<file path="src/rtl/router_pkg.sv">
// router_pkg: shared router constants and types.
// Output port count, port id and requester FSM state encoding.
package router_pkg;

  localparam int N_PORTS = 16;
  localparam int DEST_W  = $clog2(N_PORTS);

  typedef logic [DEST_W-1:0] port_id_t;

  typedef enum logic [1:0] {
    IDLE,
    REQ,
    XFER,
    DROP
  } req_state_t;

endpackage

</file>
<file path="src/rtl/router_input_requester.sv">
// router_input_requester: per-input initiator for output arbitration.
// Decodes header dest, requests the output arbiter, forwards the packet.
module router_input_requester #(
  parameter int N_PORTS = router_pkg::N_PORTS,
  parameter int DATA_W  = 32,
  parameter int MAX_LEN = 64
) (
  input  logic               clk,
  input  logic               reset_n,
  input  logic               in_valid,
  input  logic [DATA_W-1:0]  in_data,
  input  logic               in_sop,
  input  logic               in_eop,
  output logic               in_ready,
  output logic [N_PORTS-1:0] req,
  input  logic [N_PORTS-1:0] gnt,
  output logic               out_valid,
  output logic [DATA_W-1:0]  out_data,
  output logic               out_eop,
  input  logic               out_ready,
  output logic               busy,
  output logic               err_len,
  output logic               drop
);

  import router_pkg::*;

  localparam int PORT_W = $clog2(N_PORTS);
  localparam int LEN_W  = (MAX_LEN > 1) ? $clog2(MAX_LEN) : 1;

  localparam logic [PORT_W:0]  PORT_LIM = (PORT_W + 1)'(N_PORTS);
  localparam logic [LEN_W-1:0] LEN_LAST = LEN_W'(MAX_LEN - 1);

  req_state_t        state;
  logic [PORT_W-1:0] dest_q;
  logic [LEN_W-1:0]  len_q;
  logic [PORT_W-1:0] hdr_dest;
  logic              dest_ok;
  logic              gnt_sel;
  logic              len_last;
  logic              xfer;

  assign hdr_dest = in_data[PORT_W-1:0];
  assign dest_ok  = {1'b0, hdr_dest} < PORT_LIM;
  assign gnt_sel  = gnt[dest_q];
  assign len_last = (len_q == LEN_LAST);
  assign xfer     = in_valid & in_ready;
  assign out_data = in_data;

  // Handshake steering: flits pass through only while granted in XFER
  always_comb begin
    in_ready  = 1'b0;
    out_valid = 1'b0;
    out_eop   = 1'b0;
    unique case (state)
      IDLE: in_ready = in_valid & ~in_sop;
      REQ:  in_ready = 1'b0;
      XFER: begin
        in_ready  = out_ready & gnt_sel;
        out_valid = in_valid & gnt_sel;
        out_eop   = in_eop | len_last;
      end
      DROP: in_ready = 1'b1;
      default: in_ready = 1'b0;
    endcase
  end

  // FSM with request register, length counter and status pulses
  always_ff @(posedge clk) begin
    if (!reset_n) begin
      state   <= IDLE;
      req     <= '0;
      dest_q  <= '0;
      len_q   <= '0;
      busy    <= 1'b0;
      err_len <= 1'b0;
      drop    <= 1'b0;
    end else begin
      err_len <= 1'b0;
      drop    <= 1'b0;
      unique case (state)
        IDLE: begin
          if (in_valid & in_sop) begin
            busy <= 1'b1;
            if (dest_ok) begin
              dest_q <= hdr_dest;
              req    <= N_PORTS'(1) << hdr_dest;
              state  <= REQ;
            end else begin
              state <= DROP;
            end
          end else if (in_valid) begin
            drop <= 1'b1;
          end
        end
        REQ: begin
          if (gnt_sel) begin
            len_q <= '0;
            state <= XFER;
          end
        end
        XFER: begin
          if (xfer) begin
            len_q <= len_q + 1'b1;
            if (in_eop | len_last) begin
              state   <= IDLE;
              req     <= '0;
              busy    <= 1'b0;
              err_len <= ~in_eop;
            end
          end
        end
        DROP: begin
          if (in_valid) begin
            drop <= 1'b1;
            if (in_eop) begin
              state <= IDLE;
              busy  <= 1'b0;
            end
          end
        end
        default: begin
          state <= IDLE;
          req   <= '0;
          busy  <= 1'b0;
        end
      endcase
    end
  end

endmodule

</file>
<file path="config.mk">
export PLATFORM = ihp-sg13g2
export DESIGN_NAME = router_input_requester
export DESIGN_NICKNAME = d
export VERILOG_FILES = /design/src/rtl/router_pkg.sv /design/src/rtl/router_input_requester.sv
export SDC_FILE = /design/constraint.sdc
export NUM_CORES = 1
export LEC_CHECK = 0
export BUFFER_PORTS_ARGS = -buffer_cell sg13g2_buf_1
export CAP_MARGIN = 20
export CORE_ASPECT_RATIO = 1.75
export CORE_MARGIN = 22
export CORE_UTILIZATION = 51
export DETAILED_ROUTE_END_ITERATION = 8
export PLACE_DENSITY = 0.83
export SETUP_SLACK_MARGIN = 0.05
export SLEW_MARGIN = 20
export SYNTH_ARGS = -nofsm -noshare
export SYNTH_HDL_FRONTEND = slang
export SYNTH_SLANG_ARGS = --single-unit
export TNS_END_PERCENT = 1
</file>
<file path="constraint.sdc">
create_clock -name clk -period 4.3 [get_ports clk]
set_clock_uncertainty 0.1 [all_clocks]
set_input_delay 1.29 -clock clk [delete_from_list [all_inputs] [get_ports clk]]
set_output_delay 1.29 -clock clk [all_outputs]
set_load 0.03 [all_outputs]
</file>
==> parameters.txt, run 1 <==
Parameter                              Value

Critical path
  Startpoint Class ... primary input
  Data required time of the critical path ... 2.91 ns
  Type of the setup path with the least slack ... in -> out
  Crit Path Max Fanout ... 5
  Origin of the critical flop-to-flop path ... dest_q[2]
  R2R cell count ... 8
  Reg-to-reg slack, setup ... 2.63 ns
  Critical path capture point type ... output pin
  Arrival time of data at the critical path endpoint ... 2.15 ns
  R2r endpoint ... req[3]

Final layout
  Post-synthesis to final-layout area growth ... 12.0%
  Commonest non-fill, non-tap cells in the layout ... 63 x sg13g2_buf_1, 31 x sg13g2_dfrbpq_1, 31 x sg13g2_tiehi
  Most frequent standard cell in the layout excluding fill and tap cells ... sg13g2_buf_1
  Final-stage net count ... 350
  Antenna diode count ... 0
  Fraction of final layout cells with drive strength greater than 1 ... 0.0678

Status
  Status ... completed

Timing
  Relative slew slack ... 0.887
  Peak Freq ... 282 MHz
  Worst Tran Pin Value ... 0.282 ns
  Final critical delay including setup and external delays ... 3.54 ns
  RSZ-0062 raised after global routing ... false
  Final period util ... 0.824
  Sum of negative setup slack ... 0 ns
  Setup ws final ... 0.757 ns
  Number of max-fanout violations in the final report ... 0
  Number of hold-slack violations in the final timing report ... 0
  Total of endpoints with negative setup slack in the final report ... 0
  Final Max Slew Viols ... 0

Routing
  Number of nets with antenna violations after routing ... 0
  Count of vias placed by the detailed router ... 1624
  Routed vias/inst ... 5.51
  Detailed-router iteration count before antenna repair ... 4
  Average wire per standard cell ... 22.1 um
  DRC violations left ... 0
  Total length of routed wires ... 6.52 mm
  DRC violation total after the first TritonRoute iteration ... 101

Placed design
  Post-place setup slack ... 0.743 ns
  Detail Placement HPWL ... 5.35 mm
  Placer Congestion ... 0.503
  Number of buffers inserted by port buffering ... 51

Clock network
  Cells resized by post-CTS repair ... 0
  Library cell used as clock root buffer ... sg13g2_buf_4
  Clock input transition at the sequential cells of the worst setup and hold paths ... 0.04 ns
  Post-CTS setup repair buffer count ... 0
  Hold buffers post-CTS ... 0
  Number of buffers created by CTS ... 9
  CTS HTree Levels ... 3
  CTS tree ... done
  CTS sink cnt ... 31
  Clock buffer depth ... 2
  Worst-skew pair later-pin latency ... 0.22 ns

Power
  PD cells ... 156 nW/um^2
  Max VDD drop ... 1.15 mV
  Leakage component of the power ... 176 nW

Synth
  Fraction of post-synthesis cell area in the top cell type by area ... 0.437
  Portion of netlist area occupied by mux cells ... 0.0449
  Count of distinct cell types in the synthesized netlist ... 33
  Dominant combinational cell family by area after synthesis ... simple AND/OR/NAND/NOR gates
  Leading post-synthesis cells by cell area ... sg13g2_dfrbpq_1 44%, sg13g2_buf_1 8.2%, sg13g2_o21ai_1 4.4%
  Post-synthesis sequential area ratio ... 0.437
  Xor and xnor area share after synthesis ... 0
  Cell area after synthesis ... 3470 um^2
  Leading register cell type out of synthesis ... sg13g2_dfrbpq_1
  Synthesized area per cell ... 14.7 um^2
  Number of storage elements in the synthesis netlist ... 31
  Area fraction in and, or, nand and nor cells after synthesis ... 0.257
  Post-synthesis cell count ... 237
  Cell type with the largest total area after synthesis ... sg13g2_dfrbpq_1
  Count of warnings emitted by yosys ... 1
  Compound-gate portion of the synthesized area ... 0.127

Die
  Count of pins on the block boundary ... 108
  Vertical die dimension ... 153 um
  Die area ... 16300 um^2
  Die span in x ... 106 um
  Starting Density ... 0.530
  Row count ... 28
  Floorplan Core Area ... 6550 um^2
  Tap cell count ... 0

GRT
  Aggregate global routing overflow ... 0
  Maximum number of pins on one net before global-route repair ... 9
  GRT Util Overall ... 0.0597
  Number of antenna violations at the first check in global routing ... 0
  Global-route wire length before repair ... 10.3 mm
  Number of global-route vias before repair ... 1642

Worst hold path
  Hold Crit Depth ... 2
  Worst min-delay path category ... reg -> reg
  Worst min-delay path endpoint ... req[5]
  Hold path startpoint ... req[5]

Flow run
  Max Cap Violations ... 0
per-layer routing:
layer,routed length (um),vias to the layer above,share of wire,global-route usage
Metal4,217,2,0.033,0.00177
Metal1,-,875,-,-
Metal5,21,-,0.0032,0
Metal2,4030,708,0.62,0.173
Metal3,2260,39,0.35,0.0755
flip-flops by register name, summed over array words and instances (netlist names):
name,cells
err_len,1
req,16
busy,1
dest_q,4
len_q,6
drop,1
state,2
worst max-delay path: stages:
cell	delay, ns
sg13g2_buf_1	0.05
sg13g2_mux4_1	0.18
sg13g2_nor2_2	0.04
sg13g2_nor4_2	0.15
sg13g2_or2_2	0.16
sg13g2_a21oi_1	0.08
sg13g2_nor2_1	0.05
sg13g2_buf_1	0.15
power by group:
part | internal [mW] | switching (mW)
Sequential | 0.398 | 0.00409
Clock | 0.0770 | 0.0673
Combinational | 0.0241 | 0.0382
cell type report:
type,count,area [um^2]
sequential,31,1520
fill,380,2660
inverter,12,65.3
multi-input combinational,148,1490
timing repair buffer,63,457
tie,31,225
clock inverter,1,5.44
clock buffer,9,131
cells by family (layout without fill, tap and decap cells):
logic type	Yosys count	in the layout
AOI/OAI and AO/OA	44	44
buffers and inverters	57	85
DFF	31	31
muxes	6	6
other	1	31
and+or+nand+nor	98	98
how the worst max path moves through the flow:
stage                 from        to  slack, ns  cells after the start
floorplan           gnt[8]  in_ready       0.81                      7
global placement    gnt[8]  in_ready       0.77                      8
detailed placement  gnt[8]  in_ready       0.74                      8
CTS                 gnt[8]  in_ready       0.74                      8
global route        gnt[8]  in_ready       0.67                      8
finish              gnt[8]  in_ready       0.76                      8
synth_stat cells (2+ instances only):
master and number:
sg13g2_buf_1 39, sg13g2_dfrbpq_1 31, sg13g2_nor2_1 19, sg13g2_nand2_1 18
sg13g2_o21ai_1 17, sg13g2_a21oi_1 16, sg13g2_inv_1 12, sg13g2_nand2b_1 12
sg13g2_a21o_1 10, sg13g2_nor2b_1 10, sg13g2_nand3_1 8, sg13g2_nand4_1 7
sg13g2_nor3_1 7, sg13g2_mux2_2 4, sg13g2_buf_2 3, sg13g2_nor4_1 3
sg13g2_and2_1 2, sg13g2_mux4_1 2, sg13g2_or2_1 2, sg13g2_or4_1 2
metrics by stage:
step / instance area (um^2) / cells / power, mW / utilization / hold slack, ns
2_1_floorplan: 3690 / 267 / 0.473 / - / 0.190
3_3_place_gp: 3750 / 285 / 0.467 / 0.573 / 0.187
3_5_place_dp: 3750 / 285 / 0.468 / 0.573 / 0.194
4_1_cts: 3890 / 295 / 0.613 / 0.594 / 0.204
5_1_grt: 3890 / 295 / 0.632 / 0.594 / 0.218
6_report: 3890 / 295 / 0.608 / 0.594 / 0.204
No activity file was read; power rests on OpenSTA's default activity.
==> run 2, diff against run 1 <==
--- a/config.mk
+++ b/config.mk
@@ -5,13 +5,14 @@
 export SDC_FILE = /design/constraint.sdc
 export NUM_CORES = 1
 export LEC_CHECK = 0
+export ABC_AREA = 1
 export BUFFER_PORTS_ARGS = -buffer_cell sg13g2_buf_1
 export CAP_MARGIN = 20
 export CORE_ASPECT_RATIO = 1.75
 export CORE_MARGIN = 22
-export CORE_UTILIZATION = 51
+export CORE_UTILIZATION = 48
 export DETAILED_ROUTE_END_ITERATION = 8
-export PLACE_DENSITY = 0.83
+export PLACE_DENSITY = 0.78
 export SETUP_SLACK_MARGIN = 0.05
 export SLEW_MARGIN = 20
 export SYNTH_ARGS = -nofsm -noshare
==> constraint.sdc (replaced) <==
create_clock -name clk -period 3.5 [get_ports clk]
set_clock_uncertainty 0.1 [all_clocks]
set_input_delay 1.05 -clock clk [delete_from_list [all_inputs] [get_ports clk]]
set_output_delay 1.05 -clock clk [all_outputs]
set_load 0.03 [all_outputs]
==> run 2 against run 1 <==
Against the previous run:
- final cell count grew 12%
- utilization shrank 4.7 points
- die area grew 6.4%
- hold slack lost 0.00097 ns
- first-iteration DRC count shrank 16%
- clock power grew 24%
- global-route usage shrank 0.078 points
- sequential cell count is the same
- largest cell class unchanged
==> parameters.txt, run 2 <==
Parameter                              Value

Routing
  Number of nets with antenna violations after routing ... 0
  Average wire per standard cell ... 21.4 um
  DRC violations left ... 0
  Count of vias placed by the detailed router ... 1769
  DRC violation total after the first TritonRoute iteration ... 85
  Detailed-router iteration count before antenna repair ... 4
  Routed vias/inst ... 5.36
  Total length of routed wires ... 7.06 mm

Synth
  Post-synthesis sequential area ratio ... 0.423
  Fraction of post-synthesis cell area in the top cell type by area ... 0.423
  Count of warnings emitted by yosys ... 1
  Number of storage elements in the synthesis netlist ... 31
  Leading register cell type out of synthesis ... sg13g2_dfrbpq_1
  Cell area after synthesis ... 3590 um^2
  Synthesized area per cell ... 13.6 um^2
  Top-count cell post-synth ... sg13g2_buf_1
  Cell type with the largest total area after synthesis ... sg13g2_dfrbpq_1
  Leading post-synthesis cells by cell area ... sg13g2_dfrbpq_1 42%, sg13g2_buf_1 7.7%, sg13g2_nand2_2 7.3%
  Post-synthesis cell count ... 265
  Count of distinct cell types in the synthesized netlist ... 21
  Most frequent cells after synthesis ... 38 x sg13g2_buf_1, 31 x sg13g2_dfrbpq_1, 24 x sg13g2_nand2_1, 24 x sg13g2_nand2_2, 24 x sg13g2_o21ai_1

GRT
  Aggregate global routing overflow ... 0
  Number of antenna violations at the first check in global routing ... 0
  Maximum number of pins on one net before global-route repair ... 9
  Global-route wire length before repair ... 10.9 mm
  Number of global-route vias before repair ... 1699
  GRT Util Overall ... 0.0589

Final layout
  Max FFs per register ... 16
  Non-Filler Instances ... 330
  Register with the highest flop count ... req
  Fraction of final layout cells with drive strength greater than 1 ... 0.121
  Multi-input combinational cell area ... 1510 um^2
  Antenna diode count ... 0
  FF/Latch Area ... 1520 um^2
  Fill cell total of the finished layout ... 455
  Most frequent standard cell in the layout excluding fill and tap cells ... sg13g2_buf_1
  Largest registers ... req (16), len_q (6), dest_q (4)
  Post-synthesis to final-layout area growth ... 12.5%
  Commonest non-fill, non-tap cells in the layout ... 67 x sg13g2_buf_1, 31 x sg13g2_dfrbpq_1, 31 x sg13g2_tiehi
  Final-stage net count ... 385

Critical path
  Origin of the critical flop-to-flop path ... dest_q[2]
  Crit Path Max Fanout ... 3
  Data required time of the critical path ... 2.35 ns
  R2R cell count ... 16
  Startpoint Class ... primary input
  Arrival time of data at the critical path endpoint ... 1.76 ns
  Critical path capture point type ... output pin
  Reg-to-reg slack, setup ... 1.35 ns
  Type of the setup path with the least slack ... in -> out
  R2r endpoint ... req[13]

Timing
  Sum of negative setup slack ... 0 ns
  Final period util ... 0.831
  Peak Freq ... 344 MHz
  Final Max Slew Viols ... 0
  Number of hold-slack violations in the final timing report ... 0
  RSZ-0062 raised after global routing ... false
  Number of max-fanout violations in the final report ... 0
  Final critical delay including setup and external delays ... 2.91 ns
  Relative slew slack ... 0.888
  Worst Tran Pin Value ... 0.281 ns
  Total of endpoints with negative setup slack in the final report ... 0

Power
  PD cells ... 226 nW/um^2
  Leakage component of the power ... 220 nW
  Max VDD drop ... 3.57 mV

Die
  Row count ... 30
  Vertical die dimension ... 158 um
  Die span in x ... 109 um
  Tap cell count ... 0
  Floorplan Core Area ... 7400 um^2
  Count of pins on the block boundary ... 108
  Die area ... 17300 um^2
  Starting Density ... 0.486

Worst hold path
  Worst min-delay path category ... reg -> reg
  Worst min-delay path endpoint ... len_q[1]
  Hold path startpoint ... len_q[1]
  Hold Crit Depth ... 2

Clock network
  CTS sink cnt ... 31
  Cells resized by post-CTS repair ... 0
  Hold buffers post-CTS ... 0
  Worst-skew pair later-pin latency ... 0.23 ns
  CTS HTree Levels ... 3
  Clock input transition at the sequential cells of the worst setup and hold paths ... 0.04 ns
  CTS tree ... done
  Post-CTS setup repair buffer count ... 0
  Clock buffer depth ... 2
  Library cell used as clock root buffer ... sg13g2_buf_4
  Number of buffers created by CTS ... 9

Placed design
  Number of placed instances with taps included ... 320
  Number of buffers inserted by port buffering ... 51
  Placer Congestion ... 0.538
  Detail Placement HPWL ... 5.69 mm

Status
  Status ... completed

Flow run
  Max Cap Violations ... 0
[run 2: changes by cell type in the layout (fill, tap and decap cells not counted), sizes merged, moves of 9 or more]
cell	change
nand3	+12
nand2	+30
a21o	-10
nand4	+11
nand2b	-10
inv	+13
nor2b	-9
[run 2: how the worst max path moves through the flow]
stage | cells after the start | slack (ns) | end | startpoint
after CTS | 8 | 0.60 | out_valid | gnt[15]
final | 8 | 0.59 | out_valid | gnt[15]
after global routing | 8 | 0.48 | out_valid | gnt[4]
after floorplan | 6 | 0.69 | out_valid | gnt[7]
after global placement | 8 | 0.61 | out_valid | gnt[14]
after detailed placement | 8 | 0.60 | out_valid | gnt[15]
[run 2: logic make-up after synthesis]
| kind of cell | after synthesis | share of synthesized area |
|---|---|---|
| buffers and inverters | 67 | 0.156 |
| AND/OR/NAND/NOR | 123 | 0.311 |
| flip-flops | 31 | 0.423 |
| other | 1 | 0.00202 |
| AO/OA/AOI/OAI | 43 | 0.109 |
[run 2: cell type report]
type | count | area share
Clock buffer | 9 | 0.0323
Multi-Input combinational cell | 166 | 0.373
Sequential cell | 31 | 0.376
Inverter | 25 | 0.0417
Timing Repair Buffer | 67 | 0.120
Tie cell | 31 | 0.0557
Clock inverter | 1 | 0.00135
[run 2: per-layer routing]
metal / global-route usage / routed length (um) / part of all wire / vias to the layer above
Metal1: - / - / - / 971
Metal2: 0.180 / 4360 / 0.62 / 762
Metal3: 0.0691 / 2480 / 0.35 / 36
Metal4: 0.00220 / 214 / 0.030 / 0
Metal5: 0 / 0 / 0 / -
[run 2: report_power, final]
part / switching [mW] / internal [mW] / total, mW
logic: 0.128 / 0.0581 / 0.186
clock network: 0.0836 / 0.0946 / 0.178
registers: 0.0154 / 0.533 / 0.548
total: 0.227 / 0.685 / 0.912
[run 2: worst max-delay path, stage by stage]
cell and delay [ns]:
sg13g2_buf_1 0.05, sg13g2_nand2_1 0.05, sg13g2_nand3_1 0.06, sg13g2_nand3_1 0.10, sg13g2_nand3_1 0.09, sg13g2_nand2_1 0.09, sg13g2_nor3_1 0.10, sg13g2_buf_1 0.17
[run 2: per-stage QoR]
| step | power (mW) | setup slack [ns] | hold slack (ns) | util | cell area, um^2 |
|---|---|---|---|---|---|
| after detailed placement | 0.740 | 0.598 | 0.195 | 0.528 | 3910 |
| after CTS | 0.921 | 0.597 | 0.206 | 0.546 | 4040 |
| after global placement | 0.736 | 0.607 | 0.190 | 0.528 | 3910 |
| after floorplan | 0.721 | 0.688 | 0.179 | - | 3810 |
| after global routing | 0.961 | 0.482 | 0.221 | 0.546 | 4040 |
| final | 0.912 | 0.591 | 0.203 | 0.546 | 4040 |
